$ cat config.mk
export PLATFORM = ihp-sg13g2
export DESIGN_NAME = seq_divider_rv32m
export DESIGN_NICKNAME = d
export VERILOG_FILES = /design/src/rtl/seq_divider_rv32m.sv
export SDC_FILE = /design/constraint.sdc
export NUM_CORES = 1
export LEC_CHECK = 0
export BUFFER_PORTS_ARGS = -buffer_cell sg13g2_buf_2
export CAP_MARGIN = 10
export CORE_ASPECT_RATIO = 1.1
export CORE_MARGIN = 20
export CORE_UTILIZATION = 67
export CTS_CLUSTER_DIAMETER = 200
export DETAILED_ROUTE_END_ITERATION = 10
export GPL_TIMING_DRIVEN = 0
export HOLD_SLACK_MARGIN = 0.08
export PLACE_DENSITY = 0.91
export REMOVE_ABC_BUFFERS = 1
export SYNTH_ARGS = -nofsm -noshare
export SYNTH_HDL_FRONTEND = slang
export SYNTH_SLANG_ARGS = --single-unit
$ cat constraint.sdc
create_clock -name clk -period 5.35 [get_ports clk]
set_input_delay 0.2675 -clock clk [delete_from_list [all_inputs] [get_ports clk]]
set_output_delay 0.2675 -clock clk [all_outputs]
set_load 0.05 [all_outputs]
$ cat src/rtl/seq_divider_rv32m.sv
// Multi-cycle radix-2 restoring divider for RV32M DIV/DIVU/REM/REMU.
// Divide-by-zero and signed overflow finish in one cycle; everything else takes XLEN iterations.
module seq_divider_rv32m #(
  parameter int XLEN  = 32,
  parameter int CNT_W = 6
) (
  input  logic            clk,
  input  logic            rst_n,
  input  logic            div_valid_i,
  input  logic [1:0]      div_op_i,
  input  logic [XLEN-1:0] operand_a_i,
  input  logic [XLEN-1:0] operand_b_i,
  input  logic            flush_i,
  output logic [XLEN-1:0] result_o,
  output logic            div_ready_o,
  output logic            div_busy_o
);

  // Handshake: a request is taken on the rising edge where state is IDLE, div_valid_i=1 and
  // flush_i=0; operands need only be valid on that edge. div_ready_o is a one-cycle pulse in
  // DONE with result_o valid in the same cycle; there is no back-pressure on the result.
  typedef enum logic [1:0] {
    IDLE = 2'd0,
    CALC = 2'd1,
    DONE = 2'd2
  } state_t;

  localparam logic [XLEN-1:0]  INT_MIN = {1'b1, {(XLEN-1){1'b0}}};
  localparam logic [CNT_W-1:0] LAST    = CNT_W'(XLEN - 1);

  state_t           state;
  logic             op_rem;
  logic             is_signed;
  logic             sign_a;
  logic             sign_b;
  logic [XLEN-1:0]  dividend;
  logic [XLEN-1:0]  divisor;
  logic [XLEN-1:0]  rem;
  logic [CNT_W-1:0] count;

  logic             req_signed;
  logic [XLEN-1:0]  abs_a;
  logic [XLEN-1:0]  abs_b;
  logic             b_zero;
  logic             ovf;
  logic [XLEN-1:0]  special_res;

  assign req_signed = ~div_op_i[0];
  assign abs_a      = (req_signed && operand_a_i[XLEN-1]) ? -operand_a_i : operand_a_i;
  assign abs_b      = (req_signed && operand_b_i[XLEN-1]) ? -operand_b_i : operand_b_i;
  assign b_zero     = (operand_b_i == '0);
  assign ovf        = req_signed && (operand_a_i == INT_MIN) && (operand_b_i == '1);
  assign special_res = b_zero ? (div_op_i[1] ? operand_a_i : '1)
                              : (div_op_i[1] ? '0 : INT_MIN);

  // The dividend register doubles as the quotient: each step shifts out a dividend bit
  // and shifts in the new quotient bit.
  logic [XLEN-1:0] rem_shift;
  logic [XLEN:0]   diff;
  logic            ge;
  logic [XLEN-1:0] rem_next;
  logic [XLEN-1:0] quot_next;
  logic [XLEN-1:0] quot_fix;
  logic [XLEN-1:0] rem_fix;

  assign rem_shift = {rem[XLEN-2:0], dividend[XLEN-1]};
  assign diff      = {1'b0, rem_shift} - {1'b0, divisor};
  assign ge        = ~diff[XLEN];
  assign rem_next  = ge ? diff[XLEN-1:0] : rem_shift;
  assign quot_next = {dividend[XLEN-2:0], ge};
  assign quot_fix  = (is_signed && (sign_a ^ sign_b)) ? -quot_next : quot_next;
  assign rem_fix   = (is_signed && sign_a) ? -rem_next : rem_next;

  assign div_busy_o = (state == CALC);

  always_ff @(posedge clk or negedge rst_n) begin
    if (!rst_n) begin
      state       <= IDLE;
      op_rem      <= 1'b0;
      is_signed   <= 1'b0;
      sign_a      <= 1'b0;
      sign_b      <= 1'b0;
      dividend    <= '0;
      divisor     <= '0;
      rem         <= '0;
      count       <= '0;
      result_o    <= '0;
      div_ready_o <= 1'b0;
    end else begin
      div_ready_o <= 1'b0;
      case (state)
        IDLE: begin
          if (div_valid_i && !flush_i) begin
            op_rem    <= div_op_i[1];
            is_signed <= req_signed;
            sign_a    <= req_signed & operand_a_i[XLEN-1];
            sign_b    <= req_signed & operand_b_i[XLEN-1];
            dividend  <= abs_a;
            divisor   <= abs_b;
            rem       <= '0;
            count     <= '0;
            if (b_zero || ovf) begin
              result_o    <= special_res;
              div_ready_o <= 1'b1;
              state       <= DONE;
            end else begin
              state <= CALC;
            end
          end
        end
        CALC: begin
          if (flush_i) begin
            state <= IDLE;
          end else begin
            rem      <= rem_next;
            dividend <= quot_next;
            count    <= count + CNT_W'(1);
            if (count == LAST) begin
              result_o    <= op_rem ? rem_fix : quot_fix;
              div_ready_o <= 1'b1;
              state       <= DONE;
            end
          end
        end
        DONE:    state <= IDLE;
        default: state <= IDLE;
      endcase
    end
  end

endmodule

# [After elaboration in Yosys (flattened, before gate mapping)]
# Cells that the tools add are included.
[word_totals] regBits=140 latch_bits=0 ramBits=0 mem_bits_ro=0 inputBits=70 output_inout_bits=34 elab_cells=80 n_memories=0
[op_classes] addsub=6 multipliers=0 div=0 magnitude_cmp=0 n_eq_ne=9 shifts=0 mux=33 n_bitwise=5 n_reduce_logical=16
[ops] operator="two-way mux 32 bit" n=15
[ops] operator="negator 32 bit" n=4
[ops] operator="case mux 32 bit (2 select lines)" n=2
[ops] operator="== test 32 bit, second input constant" n=2
[ops] operator="two-way mux 31 bit" n=2
[ops] operator="case mux 31 bit (2 select lines)" n=1
[ops] operator="subtractor 32 x 32 -> 33 bit" n=1
[ops] operator="zero test 32 bit" n=1
[ops] operator="two-way mux 6 bit" n=2
[ops] operator="case mux 6 bit (2 select lines)" n=1
[ops] operator="two-way mux 2 bit" n=4
[ops] operator="logical AND 1 bit" n=7
[ops] operator="adder 6 x 1 -> 6 bit, second input constant" n=1
[ops] operator="== test 6 x 5 -> 1 bit, second input constant" n=1
[ops] operator="!= test 2 bit, second input constant" n=3
[ops] operator="AND reduction 5 bit" n=1
[ops] operator="two-way mux 1 bit" n=4
[ops] operator="case mux 2 bit (2 select lines)" n=1
[ops] operator="AND reduction 2 bit" n=2
[ops] operator="!= test 3 x 2 -> 1 bit, second input constant" n=1
[ops] operator="AND reduction 3 bit" n=1
[ops] operator="bitwise AND 1 bit" n=2
[ops] operator="== test 2 x 1 -> 1 bit, second input constant" n=1
[ops] operator="zero test 2 bit" n=1
[ops] operator="7 further kinds" n=8

# [Depth between registers and ports, before layout]
# Gate-level depths: netlist of run 1.
[depth] depth_word=8 depth_mapped=26 depth_no_buf=17

# [Worst setup path before layout of run 1]
# Ideal clock, no wire load.
[synth_timing] path_kind="reg-to-reg" from="reg divisor[0]" to="reg result_o[30]" arrival_ps=2861 required_ps=5218 slack_ps=2356 path_stages_with_launch=25 n_path_buf=7 period_less_slack_ps=2994 cell_sequence="dfrbpq_1 -> buf_16 -> nor2b_2 -> buf_8 -> o21ai_1 -> a22oi_1 -> o21ai_1 -> nand4_1 -> and3_1 -> buf_8 -> or2_1 -> buf_4 -> nor2_1 -> xnor2_1 -> buf_1 -> or4_1 -> nor3_1 -> buf_2 -> and4_1 -> buf_8 -> nand4_1 -> o21ai_1 -> xnor2_1 -> and3_1 -> a221oi_1"
[synth_via] elab_chain_cells=8
[synth_lines] item="start: declaration" line="37" text="logic [XLEN-1:0] divisor;"
[synth_lines] item="start signal: assignment" line="99" text="divisor <= abs_b;"
[synth_lines] item="subtractor 32 x 32 -> 33 bit *" line="67" text="assign diff = {1'b0, rem_shift} - {1'b0, divisor};"
[synth_lines] item="two-way mux 32 bit or NOT 1 bit (tied branches)" line="69, 68"
[synth_lines] item="negator 32 bit, on equally long branches" line="72, 71"
[synth_lines] item="two-way mux 32 bit, on equally long branches" line="72, 71"
[synth_lines] item="two-way mux 32 bit *" line="119" text="result_o <= op_rem ? rem_fix : quot_fix;"
[synth_lines] item="two-way mux 32 bit *" line="118" text="if (count == LAST) begin"
[synth_lines] item="two-way mux 32 bit *" line="112" text="if (flush_i) begin"
[synth_lines] item="case mux 32 bit (2 select lines) *" line="91" text="case (state)"
[synth_lines] item="end signal: assignment" line="103" text="result_o <= special_res;"
[synth_lines] item="end signal: assignment" line="119"
[synth_lines] item="end: declaration" line="14" text="output logic [XLEN-1:0] result_o,"
# Every way passes the cells marked *; elsewhere a longest branch is shown, timed or not. The select of a mux whose other input is x is not followed.
# A chain may end at the register's enable or synchronous reset.

# [Final worst setup path of run 1]
[layout_timing] from="reg divisor[29]" to="reg result_o[30]"
# Same word-level chain as after synthesis.

==> flow_summary.yaml, run 1 <==
worst_setup_path:
  worst-endpoint-required_ns: 5.57
  crit_path_cell_trace: "buf_1 -> inv_1 -> o21ai_1 -> nand3_1 -> a221oi_1 -> nand2_1 -> nor2_1 -> buf_1 -> or2_1 -> buf_1 -> buf_1 -> nor2_1 -> xnor2_1 -> or4_1 -> nor3_1 -> and4_1 -> nand4_1 -> o21ai_1 -> xnor2_1 -> and3_1 -> a221oi_1"
  cp-endpoint: "result_o[30]"
  timing.critical_path.arrival_ns: 4.60
  end_kind: "flop"
  critPathSlowestCell: "nor3_1"
  setup.worst_path.class: "reg -> reg"
  crit-reg2reg-launch: "divisor[29]"
  reg2reg_slack_ns: 0.96
  critPathMaxStageDelay_ns: 0.37
  startpoint: "divisor[29]"
  critPathLaunchType: "flop"
  cp_common_cell: "buf_1"
  critical_path.reg2reg.endpoint: "result_o[30]"
  crit_fanout: 8
  r2r_cells: 21
placement:
  place_inst: 1849
  dpl.hpwl_um: 39820
  portBuffers: 103
  gp_congestion: 0.5200
  post_dp_cell_area_um2: 22700
timing:
  layout_worst_path_cycle_share: 0.8200
  max_freq_mhz: 227.9
  fanout_violations: 1
  tightest_slew_ns: 0.9722
  drv_slew: 0
  finalCriticalPeriod_ns: 4.387
  max-slew-margin-rel: 0.6123
  finalSetupViolCount: 0
  rsz0062_at_grt: "false"
  worst_clock_skew_ns: 0.01711
  hold_viol_final: 0
layout:
  syn_to_final_growth_pct: 7.559
  layout_cell_share_with_drive_strength_beyond_1: 0.08639
  ant_diodes: 0
  stdcell_area_um2: 24270
  final_core_utilization: 0.7349
  design.final.nets: 1970
  final_cell_count_no_fill: 1910
clock_tree:
  cts.repair.resized: 0
  cts.sinks: 140
  root_buffer: "buf_8"
  clkSlewWorstSetupHoldPaths_ns: 0.03
  postCtsSetupRepairBufs: 0
  cts_tree: "done"
  cts_inserted_buffers: 49
  worstSkewPairLatency_ns: 0.38
  cts-root-to-sink-buffers: 3
  clock_tree.htree_level_count: 5
  cts_hold_buf: 0
synthesis:
  synth-warning-count: 1
  synth.top_cells.by_count: "230 x o21ai_1, 229 x nand2_1, 185 x buf_1"
  synth_top_cell_area_share: 0.3040
  synth-main-ff-cell: "dfrbpq_1"
  synth_area_um2: 22560
  syn-instance-count: 1816
  synth_top_cell_by_area: "dfrbpq_1"
  yosysUniqueCellTypes: 36
  most_area_consuming_cells_after_synthesis: "dfrbpq_1 30%, o21ai_1 9.2%, xnor2_1 7.4%, nand2_1 7.4%, buf_1 6.0%"
  synth-seq-area-share: 0.3040
  synthMostInstantiatedCell: "o21ai_1"
  ys_seq_elements: 140
  avgSynthCellArea_um2: 12.43
route:
  drt_pass1_iterations: 5
  routedWlPerCell_um: 27.37
  antenna_violating_nets_post_route: 0
  drt_drc_violations_left: 0
  route.detailed.vias_per_inst: 6.986
  drt_iter0_drc: 1228
  routed_wirelength_um: 52280
  vias: 13340
pwr:
  p_leak_nw: 709.6
  power_density_nw_per_um2: 158.7
  vdd_drop_max_mv: 3.280
floorplan:
  floorplan.die_area_um2: 49980
  die_height_um: 232.5
  pin_count: 104
  placement_row_count: 50
  fp.coreArea_um2: 33020
  floorplan.initialDensity: 0.6833
  die_w_um: 215.0
  tap_cell_count: 0
hold_path:
  hold_class: "in -> reg"
global_routing:
  grt_remaining_overflow: 0
  grt_pass1_wl_um: 81510
  gr-usage-all-layers: 0.1377
  grt_pass1_vias: 12300
  largest_net_degree_at_the_start_of_global_routing: 17
  grt_antenna_before_repair: 0
status:
  violations: "fanout limit"
  status: "finished with violations"
flow_run:
  timing.max_cap.violations: 0
## worst max-delay path: cells and delay by family (launching register included)
kind                   cells  cell delay, ns
buffers and inverters      5            1.01
AO/OA/AOI/OAI              4            0.65
XOR/XNOR                   2            0.30
AND/OR/NAND/NOR           10            2.06
flip-flops                 1            0.20
## area by class of cell
| type | instances | area, µm² |
|---|---|---|
| Timing Repair Buffer | 266 | 2117 |
| Clock inverter | 12 | 65.32 |
| Fill cell | 1494 | 8753 |
| Sequential cell | 140 | 6858 |
| Clock buffer | 49 | 1504 |
| Multi-Input combinational cell | 1366 | 13300 |
| Inverter | 77 | 420.9 |
## logic make-up (layout without fill, tap and decap cells)
logic type | count (synthesis) | count (layout) | synth area share
buffers and inverters | 310 | 404 | 0.1065
AOI/OAI and AO/OA | 439 | 439 | 0.1871
muxes | 7 | 7 | 0.005629
and+or+nand+nor | 743 | 743 | 0.2830
xor gates and xnor gates | 177 | 177 | 0.1139
DFF | 140 | 140 | 0.3040
## routing by layer
metal   share of wire  vias to the layer above  wire length, µm  track usage
Metal1              -                     6297                -            -
Metal2           0.49                     6052            25380       0.3650
Metal3           0.40                      969            20740       0.1943
Metal4           0.12                       26             6038     0.009244
Metal5         0.0023                        -              122            0
## through the flow
step / total power [mW] / hold slack (ns) / setup WS [ns] / TNS, ns
6_report: 3.853 / 0.1174 / 0.9630 / 0
5_1_grt: 3.994 / 0.09495 / 0.5787 / 0
4_1_cts: 3.825 / 0.1021 / 0.9935 / 0
3_5_place_dp: 2.527 / 0.2749 / 1.070 / 0
3_3_place_gp: 2.459 / 0.2708 / -0.3893 / -5.574
2_1_floorplan: 2.263 / 0.2625 / 1.247 / 0
## registers in the layout, summed over array words and instances (netlist names)
name and cells:
sign_b 1, divisor 32, count 6, op_rem 1, dividend 32, div_ready_o 1, rem 31, is_signed 1
sign_a 1, state 2, result_o 32
## power breakdown
part	switching, mW	internal, mW	total [mW]
Combinational	0.513	0.321	0.834
Clock	0.403	0.893	1.30
Sequential	0.123	1.60	1.72
Total	1.04	2.81	3.85
## worst min path at each step
stage,cells after the start,endpoint,start
floorplan,2,dividend[10],dividend[10]
global placement,2,result_o[7],result_o[7]
detailed placement,2,result_o[3],result_o[3]
CTS,3,divisor[31],operand_b_i[31]
global route,3,divisor[31],operand_b_i[31]
finish,3,divisor[31],operand_b_i[31]
## placed cells by master (no fill, tap or decap), types with 7 or more instances in the layout
cell type    n
nor2b_1     47
a21oi_1    138
and2_1      20
buf_16      16
o21ai_1    230
nand2b_1    63
nor4_1      28
buf_2      103
inv_1       88
nand3b_1     9
dfrbpq_1   140
xor2_1      62
a21o_1      11
xnor2_1    115
nor2_1     169
or4_1        9
mux2_1       7
a221oi_1    25
buf_1      163
or2_1       14
or3_1        7
and3_1      11
nand2_1    229
buf_8       33
nand4_1     20
a22oi_1     35
nor3_1      47
nand3_1     52
Note: power is estimated with default switching activity, not from simulation.
==> run 2, diff against run 1 <==
- CORE_UTILIZATION: 67 -> 62
- PLACE_DENSITY: 0.91 -> 0.85
- clock period: 5.35 -> 4.3 ns (I/O delays scaled with it)
==> run 2 against run 1 <==
The run still ends with fanout limit unresolved. Highest routed layer unchanged. Clock skew fell by 0.012 ns. Combinational power rose by 26%. Cell count rose by 0.79%. Design area rose by 1.1%. Register-to-register slack got worse by 0.63 ns. Die area rose by 6.6%. Worst hold slack got worse by 0.019 ns. First-iteration DRC count rose by 1.6%.
==> flow_summary.yaml, run 2 (synthesized netlist as in run 1, its figures left out) <==
placement:
  place_inst: 1849
  portBuffers: 103
  dpl.hpwl_um: 41110
  gp_congestion: 0.5103
  place_worst_setup_slack_ns: -0.03500
  post_dp_cell_area_um2: 22700
layout:
  filler_cell_count: 1746
  ant_diodes: 0
  stdcell_area_um2: 24530
  design.final.nets: 1985
  final_common_cell: "o21ai_1"
  final_cell_mix: "230 x o21ai_1, 229 x nand2_1, 168 x nor2_1, 161 x buf_1, 140 x dfrbpq_1"
  final_core_utilization: 0.6877
  top_regs: "dividend (32), divisor (32), result_o (32)"
  final_cell_count_no_fill: 1925
  syn_to_final_growth_pct: 8.692
  layout_cell_share_with_drive_strength_beyond_1: 0.08935
flow_run:
  timing.max_cap.violations: 0
global_routing:
  grt_remaining_overflow: 0
  grt_pass1_wl_um: 81640
  largest_net_degree_at_the_start_of_global_routing: 17
  grt_antenna_before_repair: 0
  gr-usage-all-layers: 0.1295
  grt_pass1_vias: 11950
timing:
  fin_ws_ns: 0.2728
  drv_slew: 0
  layout_worst_path_cycle_share: 0.9366
  worst_clock_skew_ns: 0.004886
  tightest_slew_ns: 0.9649
  finalCriticalPeriod_ns: 4.027
  fanout_violations: 1
  fin_tns_setup_ns: 0
  max_freq_mhz: 248.3
  hold_viol_final: 0
  finalSetupViolCount: 0
  max-slew-margin-rel: 0.6152
route:
  vias: 13250
  route.detailed.vias_per_inst: 6.883
  routedWlPerCell_um: 27.47
  routed_wirelength_um: 52880
  antenna_violating_nets_post_route: 0
  drt_drc_violations_left: 0
  drt_iter0_drc: 1248
  drt_pass1_iterations: 5
worst_setup_path:
  crit_fanout: 8
  setup.worst_path.class: "in -> reg"
  end_kind: "flop"
  worst-endpoint-required_ns: 4.54
  critPathLaunchType: "primary input"
  timing.critical_path.arrival_ns: 4.26
floorplan:
  pin_count: 104
  die_height_um: 240.1
  fp.coreArea_um2: 35660
  tap_cell_count: 0
  floorplan.initialDensity: 0.6327
  die_w_um: 221.9
  placement_row_count: 52
  floorplan.die_area_um2: 53270
pwr:
  power_density_nw_per_um2: 195.5
  vdd_drop_max_mv: 6.516
  p_leak_nw: 846.5
clock_tree:
  cts.sinks: 140
  root_buffer: "buf_8"
  clkSlewWorstSetupHoldPaths_ns: 0.02
  cts-root-to-sink-buffers: 3
  cts_tree: "done"
  worstSkewPairLatency_ns: 0.37
  clock_tree.htree_level_count: 5
  cts_inserted_buffers: 49
hold_path:
  hold_class: "in -> reg"
status:
  status: "finished with violations"
  violations: "fanout limit"
==> run 2: critical path, stage by stage <==
cell           delay [ns]
dlygate4sd3_1        0.36
buf_2                0.11
nor4_1               0.20
nor2b_1              0.22
nor2b_1              0.16
nor2b_1              0.17
and4_1               0.22
nand4_1              0.21
or4_1                0.30
nor4_2               0.16
nand3_1              0.17
nor2_2               0.14
and2_1               0.15
a21oi_1              0.09
o21ai_1              0.16
o21ai_1              0.09
buf_1                0.21
buf_2                0.20
buf_1                0.18
buf_1                0.17
buf_1                0.17
nor2_1               0.09
a21oi_1              0.04
o21ai_1              0.05
==> run 2: through the flow <==
stage          hold slack, ns  power, mW
6_report              0.09810      4.795
5_1_grt               0.08737      4.980
4_1_cts               0.08278      4.769
3_5_place_dp           0.2750      3.148
3_3_place_gp           0.2703      3.065
2_1_floorplan          0.2625      2.816
==> run 2: worst paths after layout <==
kind | startpoint | end | slack (ns) | cells past startpoint
worst max-delay path | operand_b_i[0] | result_o[26] | 0.27 | 24
worst min-delay path | operand_b_i[3] | divisor[3] | 0.1 | 3
worst max register to register | divisor[28] | result_o[30] | 0.33 | 21
worst min register to register | divisor[1] | divisor[1] | 0.28 | 2
max in group asynchronous | rst_n | rem[12] | 3.15 | 5
min in group asynchronous | rst_n | rem[24] | 0.46 | 3
==> run 2: cell type report <==
type	count	area (µm²)	share of cell area
clock buffers	49	1504	0.06133
clock inverters	12	65.32	0.002663
inverters	77	420.9	0.01716
multi-input cells	1366	13330	0.5433
flip-flops and latches	140	6858	0.2796
repair buffers	281	2351	0.09588
==> run 2: power breakdown <==
group / switching [mW] / internal, mW / total, mW
logic: 0.641 / 0.407 / 1.05
registers: 0.147 / 1.99 / 2.14
clock network: 0.500 / 1.11 / 1.61
total: 1.29 / 3.51 / 4.79
==> run 2: timing repair <==
action | 4_1_cts | 5_1_grt
hold buffers | 13 | 0
setup buffers | 0 | 2
cloned | 0 | 0
pin swaps | 0 | 1
setup endpoints to repair | 2 | 11
gates resized for setup | 1 | 5
hold endpoints to repair | 13 | 0
==> run 2: metal layers <==
| layer | vias up | GRT usage | share of wire | routed length (µm) |
|---|---|---|---|---|
| Metal4 | 13 | 0.005960 | 0.11 | 5630 |
| Metal1 | 6327 | - | - | - |
| Metal2 | 6055 | 0.3460 | 0.49 | 25910 |
| Metal5 | - | 0 | 0.0027 | 141 |
| Metal3 | 855 | 0.1830 | 0.40 | 21200 |
